--- src/rtl/uart_tx_fifo.sv ---
// UART transmitter with an integrated transmit FIFO.
// Build-time data width, FIFO depth and divisor width. The baud divisor,
// parity mode and stop-bit count are sampled when each frame is popped.
// Frames go out back-to-back while the FIFO holds data.
module uart_tx_fifo #(
    parameter int DATA_BITS  = 8,
    parameter int FIFO_DEPTH = 16,
    parameter int DIV_W      = 16
) (
    input  logic                            clk_i,
    input  logic                            reset_n,
    input  logic [DIV_W-1:0]                baud_div_i,
    input  logic [1:0]                      parity_i,
    input  logic                            stop2_i,
    input  logic [DATA_BITS-1:0]            wr_data_i,
    input  logic                            wr_en_i,
    output logic                            full_o,
    output logic                            empty_o,
    output logic [$clog2(FIFO_DEPTH):0]     level_o,
    output logic                            overflow_o,
    output logic                            busy_o,
    output logic                            uart_tx_o
);

    localparam int AW = $clog2(FIFO_DEPTH);
    localparam int LW = AW + 1;
    localparam int BW = (DATA_BITS > 1) ? $clog2(DATA_BITS) : 1;

    typedef enum logic [2:0] {S_IDLE, S_START, S_DATA, S_PARITY, S_STOP} state_t;

    // FIFO storage and bookkeeping
    logic [DATA_BITS-1:0] mem [FIFO_DEPTH];
    logic [AW-1:0]        wr_ptr_q, rd_ptr_q;
    logic [LW-1:0]        count_q;
    logic                 push, pop;
    logic [DATA_BITS-1:0] head;

    // Frame engine
    state_t               state_q, state_d;
    logic                 load;
    logic                 tx_q, tx_d;
    logic [DIV_W-1:0]     timer_q, div_q, div_eff;
    logic [BW-1:0]        bit_q;
    logic                 stop_q;
    logic [DATA_BITS-1:0] shreg_q;
    logic                 par_en_q, par_bit_q, stop2_q;
    logic                 bit_end;

    assign full_o     = (count_q == LW'(FIFO_DEPTH));
    assign empty_o    = (count_q == '0);
    assign level_o    = count_q;
    assign busy_o     = (state_q != S_IDLE) || !empty_o;
    assign uart_tx_o  = tx_q;

    // A full FIFO drops the write even if a pop frees a slot this cycle.
    assign push    = wr_en_i && !full_o;
    assign head    = mem[rd_ptr_q];
    assign div_eff = (baud_div_i == '0) ? DIV_W'(1) : baud_div_i;
    assign bit_end = (timer_q == DIV_W'(1));

    // FIFO storage write (no reset needed on the data array)
    always_ff @(posedge clk_i) begin
        if (push) mem[wr_ptr_q] <= wr_data_i;
    end

    // FIFO pointers, occupancy and overflow pulse
    always_ff @(posedge clk_i or negedge reset_n) begin
        if (!reset_n) begin
            wr_ptr_q   <= '0;
            rd_ptr_q   <= '0;
            count_q    <= '0;
            overflow_o <= 1'b0;
        end else begin
            overflow_o <= wr_en_i && full_o;
            if (push) wr_ptr_q <= wr_ptr_q + AW'(1);
            if (pop)  rd_ptr_q <= rd_ptr_q + AW'(1);
            unique case ({push, pop})
                2'b10:   count_q <= count_q + LW'(1);
                2'b01:   count_q <= count_q - LW'(1);
                default: count_q <= count_q;
            endcase
        end
    end

    // FSM state register
    always_ff @(posedge clk_i or negedge reset_n) begin
        if (!reset_n) state_q <= S_IDLE;
        else          state_q <= state_d;
    end

    // FSM next state; load marks the start of a new bit, pop a new frame
    always_comb begin
        state_d = state_q;
        pop     = 1'b0;
        load    = 1'b0;
        unique case (state_q)
            S_IDLE: if (!empty_o) begin
                pop = 1'b1; load = 1'b1; state_d = S_START;
            end
            S_START: if (bit_end) begin
                load = 1'b1; state_d = S_DATA;
            end
            S_DATA: if (bit_end) begin
                load = 1'b1;
                if (bit_q == BW'(DATA_BITS - 1))
                    state_d = par_en_q ? S_PARITY : S_STOP;
            end
            S_PARITY: if (bit_end) begin
                load = 1'b1; state_d = S_STOP;
            end
            S_STOP: if (bit_end) begin
                if (stop2_q && !stop_q) begin
                    load = 1'b1;
                end else if (!empty_o) begin
                    pop = 1'b1; load = 1'b1; state_d = S_START;
                end else begin
                    state_d = S_IDLE;
                end
            end
            default: state_d = S_IDLE;
        endcase
    end

    // FSM output: next line level, taken at each bit start
    always_comb begin
        tx_d = tx_q;
        if (state_d == S_IDLE) tx_d = 1'b1;
        else if (load) begin
            unique case (state_d)
                S_START:  tx_d = 1'b0;
                S_DATA:   tx_d = shreg_q[0];
                S_PARITY: tx_d = par_bit_q;
                default:  tx_d = 1'b1;
            endcase
        end
    end

    // Line register: the only driver of uart_tx_o
    always_ff @(posedge clk_i or negedge reset_n) begin
        if (!reset_n) tx_q <= 1'b1;
        else          tx_q <= tx_d;
    end

    // Bit timer, bit counters, shift register and per-frame config
    always_ff @(posedge clk_i or negedge reset_n) begin
        if (!reset_n) begin
            timer_q   <= '0;
            div_q     <= DIV_W'(1);
            bit_q     <= '0;
            stop_q    <= 1'b0;
            shreg_q   <= '0;
            par_en_q  <= 1'b0;
            par_bit_q <= 1'b0;
            stop2_q   <= 1'b0;
        end else begin
            if (load)                     timer_q <= pop ? div_eff : div_q;
            else if (state_q != S_IDLE)   timer_q <= timer_q - DIV_W'(1);

            if (pop) begin
                shreg_q   <= head;
                div_q     <= div_eff;
                stop2_q   <= stop2_i;
                par_en_q  <= (parity_i == 2'b01) || (parity_i == 2'b10);
                par_bit_q <= (parity_i == 2'b01) ? ~(^head) : ^head;
            end else if (load && state_d == S_DATA) begin
                shreg_q <= shreg_q >> 1;
            end

            if (load) begin
                if (state_q == S_START)     bit_q <= '0;
                else if (state_q == S_DATA) bit_q <= bit_q + BW'(1);
                stop_q <= (state_q == S_STOP) && (state_d == S_STOP);
            end
        end
    end

endmodule

--- config.mk ---
export PLATFORM = ihp-sg13g2
export DESIGN_NAME = uart_tx_fifo
export DESIGN_NICKNAME = d
export VERILOG_FILES = /design/src/rtl/uart_tx_fifo.sv
export SDC_FILE = /design/constraint.sdc
export NUM_CORES = 1
export LEC_CHECK = 0
export BUFFER_PORTS_ARGS = -buffer_cell sg13g2_buf_4
export CAP_MARGIN = 10
export CORE_MARGIN = 17
export CORE_UTILIZATION = 55
export CTS_BUF_LIST = sg13g2_buf_4 sg13g2_buf_8
export CTS_CLUSTER_SIZE = 6
export DETAILED_ROUTE_END_ITERATION = 12
export MAX_ROUTING_LAYER = Metal4
export PLACE_DENSITY = 0.75
export SYNTH_ARGS = -nofsm -noshare
export SYNTH_HDL_FRONTEND = slang
export SYNTH_SLANG_ARGS = --single-unit
--- constraint.sdc ---
create_clock -name clk_i -period 3 [get_ports clk_i]
set_input_delay 0.15 -clock clk_i [delete_from_list [all_inputs] [get_ports clk_i]]
set_output_delay 0.15 -clock clk_i [all_outputs]
set_load 0.1 [all_outputs]
==> results.md <==
* Initial DRC count at ~220
* Setup bufs post-CTS at 0
* Worst VDD drop at 0.01029 V
* Fill cell count at 1,384
* Max-fanout violation count at 1
* WL final at 27,250 um
* Initial Util at 56.00%
* Syn Std Cell Area at approximately 0.017 mm^2
* Top_reg_cell synth: dfrbpq_1
* Initial antenna violation count at 0
* LEAKAGE at 836.1 nW
* CTS max path bufs at 3
* Worst Skew at 8.184 ps
* Flops & latches, synth at around 190
* Worst R2R Setup Slack at 930 ps
* Slew Limit Fails at 0
* Final Cycle Share at between 60% and 70%
* Routability cong. at 0.5645
* Final HPWL DP at 20,420 um
* Total core area at just over 0.03 mm^2
* XOR/XNOR share of the synthesized area at under 10%
* Synth area leaders: dfrbpq_1 55%, mux2_1 16%, mux4_1 7.6%, o21ai_1 2.4%, buf_1 1.7%
* Tapcells at 0
* Site Rows at 46
* Hold Crit Class: in2reg
* Mean routed wirelength per cell at 28.72 um
* Most numerous cell in the Yosys netlist: dfrbpq_1
* Required time of the critical path at 3190 ps
* Violated checks: max-fanout violations
* Crit start category: register
* Sequential share of the synthesized area at 55.27%
* Max cap viols at 0
* Register area at 0.009455 mm^2
* Fmax at 483.0 MHz
* Min Hold Slack at 32.63 ps
* TNS Setup at 0 ps
* Htree depth at 5
* Cells after Synth at 746
* Die W at 210.4 um
* Number of global-route vias before repair at between 6,000 and 7,000
* Yosys top cell by area: dfrbpq_1
* Setup crit end kind: register
* Global-route wire length before repair at 43,260 um
* Slew @ Worst Pin at roughly 600 ps
* Diode count at 0
* Share of the synthesized area in the top cell type at 55.27%
* Gr usage total at 11.53%
* Avg Vias per Cell at 6.409
* Total Die Area at roughly 0.044 mm^2
* Commonest cells post-synth: 193 x dfrbpq_1, 154 x mux2_1, 45 x o21ai_1
* Crit path max fanout at 8
* RSZ-0062 raised after global routing: false
* GR Util Metal3 at 12.64%
* Layout area overhead at 13.74%
* CTS clk-pin slew, worst paths at 30 ps
* Simple-gate share of the synthesized area at 8.358%
* GR Metal4 Demand/Resource at 0%
* Worst skew pair latency at roughly 310 ps
* Mux share of post-synthesis cell area at between 20% and 30%
* Die height at 210.4 um
* Share of cells above drive strength 1 at between 10% and 20%
* Post-synthesis compound-gate area fraction at under 10%
* Kind of critical path: reg2reg
* Sinks on Clock Net at 193
* Metal2 Resource Use GR at a little over a fifth
* TritonCTS clock tree: done
* Status: finished with violations
* Final net count at 980
* Port bufs at 39
* Synth unique cells at 36
* Grt total ovfl at 0
* Final Critical Period at 2070 ps
* GR peak layer: Metal2
* DR vias at 6,082
* Rel. slew slack at 76.14%
* Yosys warnings at 1
* Pwr Density at 448.3 mW/mm^2
* Post-DRT Antenna Nets at 0
* Hold Vio Cnt, Final at 0
* Ports at 40
* CP Data Arrival Time at 2260 ps
* Area of the multi-input gates at approximately 0.0068 mm^2
* Largest family of logic cells by synthesized area: multiplexers
* Root buf cell: buf_8
* Mean post-synth cell area at 22.93 um^2
* Largest net degree at the start of global routing at 17
* DRC at 0
* Setup Viol. Count Final at 0
* CTS buffer count at 49
* DRT Pass-1 Iters at 4
cell type report:
type	count	area share, %
multi-input combinational	458	34.85
sequential	193	48.59
tie	128	4.774
inverter	24	0.6713
timing repair buffer	96	5.147
clock buffer	49	5.939
clock inverter	1	0.02797
through the flow:
stage	cell area [um^2]	power (W)	utilization, %	cells	setup WS (ps)
finish	19460	0.008724	63.70	949	929.5
global route	19460	0.009060	63.70	949	774.2
CTS	19440	0.008762	63.65	948	939.4
detailed placement	18270	0.006857	59.79	897	962.3
global placement	18270	0.006774	59.79	897	1009
floorplan	18030	0.006436	-	873	764.6
path summary, 6_finish.rpt:
path / startpoint / depth (start not counted) / to
max: level_o[0] / 10 / level_o[4]
min: wr_data_i[7] / 2 / mem[0][7]
max reg2reg: level_o[0] / 10 / level_o[4]
max in group asynchronous: reset_n / 4 / shreg_q[4]
min in group asynchronous: reset_n / 1 / div_q[8]
min reg2reg: shreg_q[3] / 2 / shreg_q[3]
logic make-up after synthesis:
family | after synthesis
simple gates | 153
buf+inv | 94
mux | 188
other cells | 1
compound gates | 95
flops | 193
xor+xnor | 22
worst max-delay path, cell delays in order (launching register included):
cell	delay [ps]
dfrbpq_1	250
nor4_2	170
nor2b_2	210
nor2_2	90
o21ai_1	190
buf_2	270
buf_1	220
and2_1	160
nand4_1	170
xor2_1	140
a21oi_1	80
report_power, final:
group / switching, W / internal [W]
Combinational: 0.000692 / 0.000965
Sequential: 0.000383 / 0.00479
Clock: 0.000695 / 0.00120
placed cells by master, fill, tap and decap left out, types with 7 or more instances in the layout:
master / Yosys / layout
dfrbpq_1: 193 / 193
nand2_1: 34 / 34
xnor2_1: 17 / 17
buf_4: 10 / 39
buf_1: 40 / 53
and2_1: 15 / 15
buf_8: 3 / 49
nor3_1: 11 / 11
mux2_1: 154 / 154
a21oi_1: 16 / 16
nand2b_1: 7 / 7
mux4_1: 34 / 34
o21ai_1: 45 / 45
tiehi: 1 / 128
a22oi_1: 26 / 26
nor2b_1: 15 / 15
inv_1: 24 / 25
nor2_1: 23 / 23
nand3_1: 11 / 11
flip-flops by register name, indices dropped and copies added (netlist names):
register	flops
mem	128
div_q	16
timer_q	16
shreg_q	8
level_o	5
rd_ptr_q	4
wr_ptr_q	4
bit_q	3
state_q	3
overflow_o	1
par_bit_q	1
par_en_q	1
stop2_q	1
stop_q	1
uart_tx_o	1
timing repair:
action,4_1_cts,5_1_grt
hold buffers,1,1
gates resized for setup,0,0
hold endpoints to repair,1,1
routing by layer:
metal | up-vias | share of wire [%] | wire length (um)
Metal2 | 2818 | 55 | 14980
Metal3 | 122 | 42 | 11530
Metal5 | - | 0 | 0
Metal1 | 3142 | - | -
Metal4 | 0 | 2.7 | 740
No activity file was read; power rests on OpenSTA's default activity.
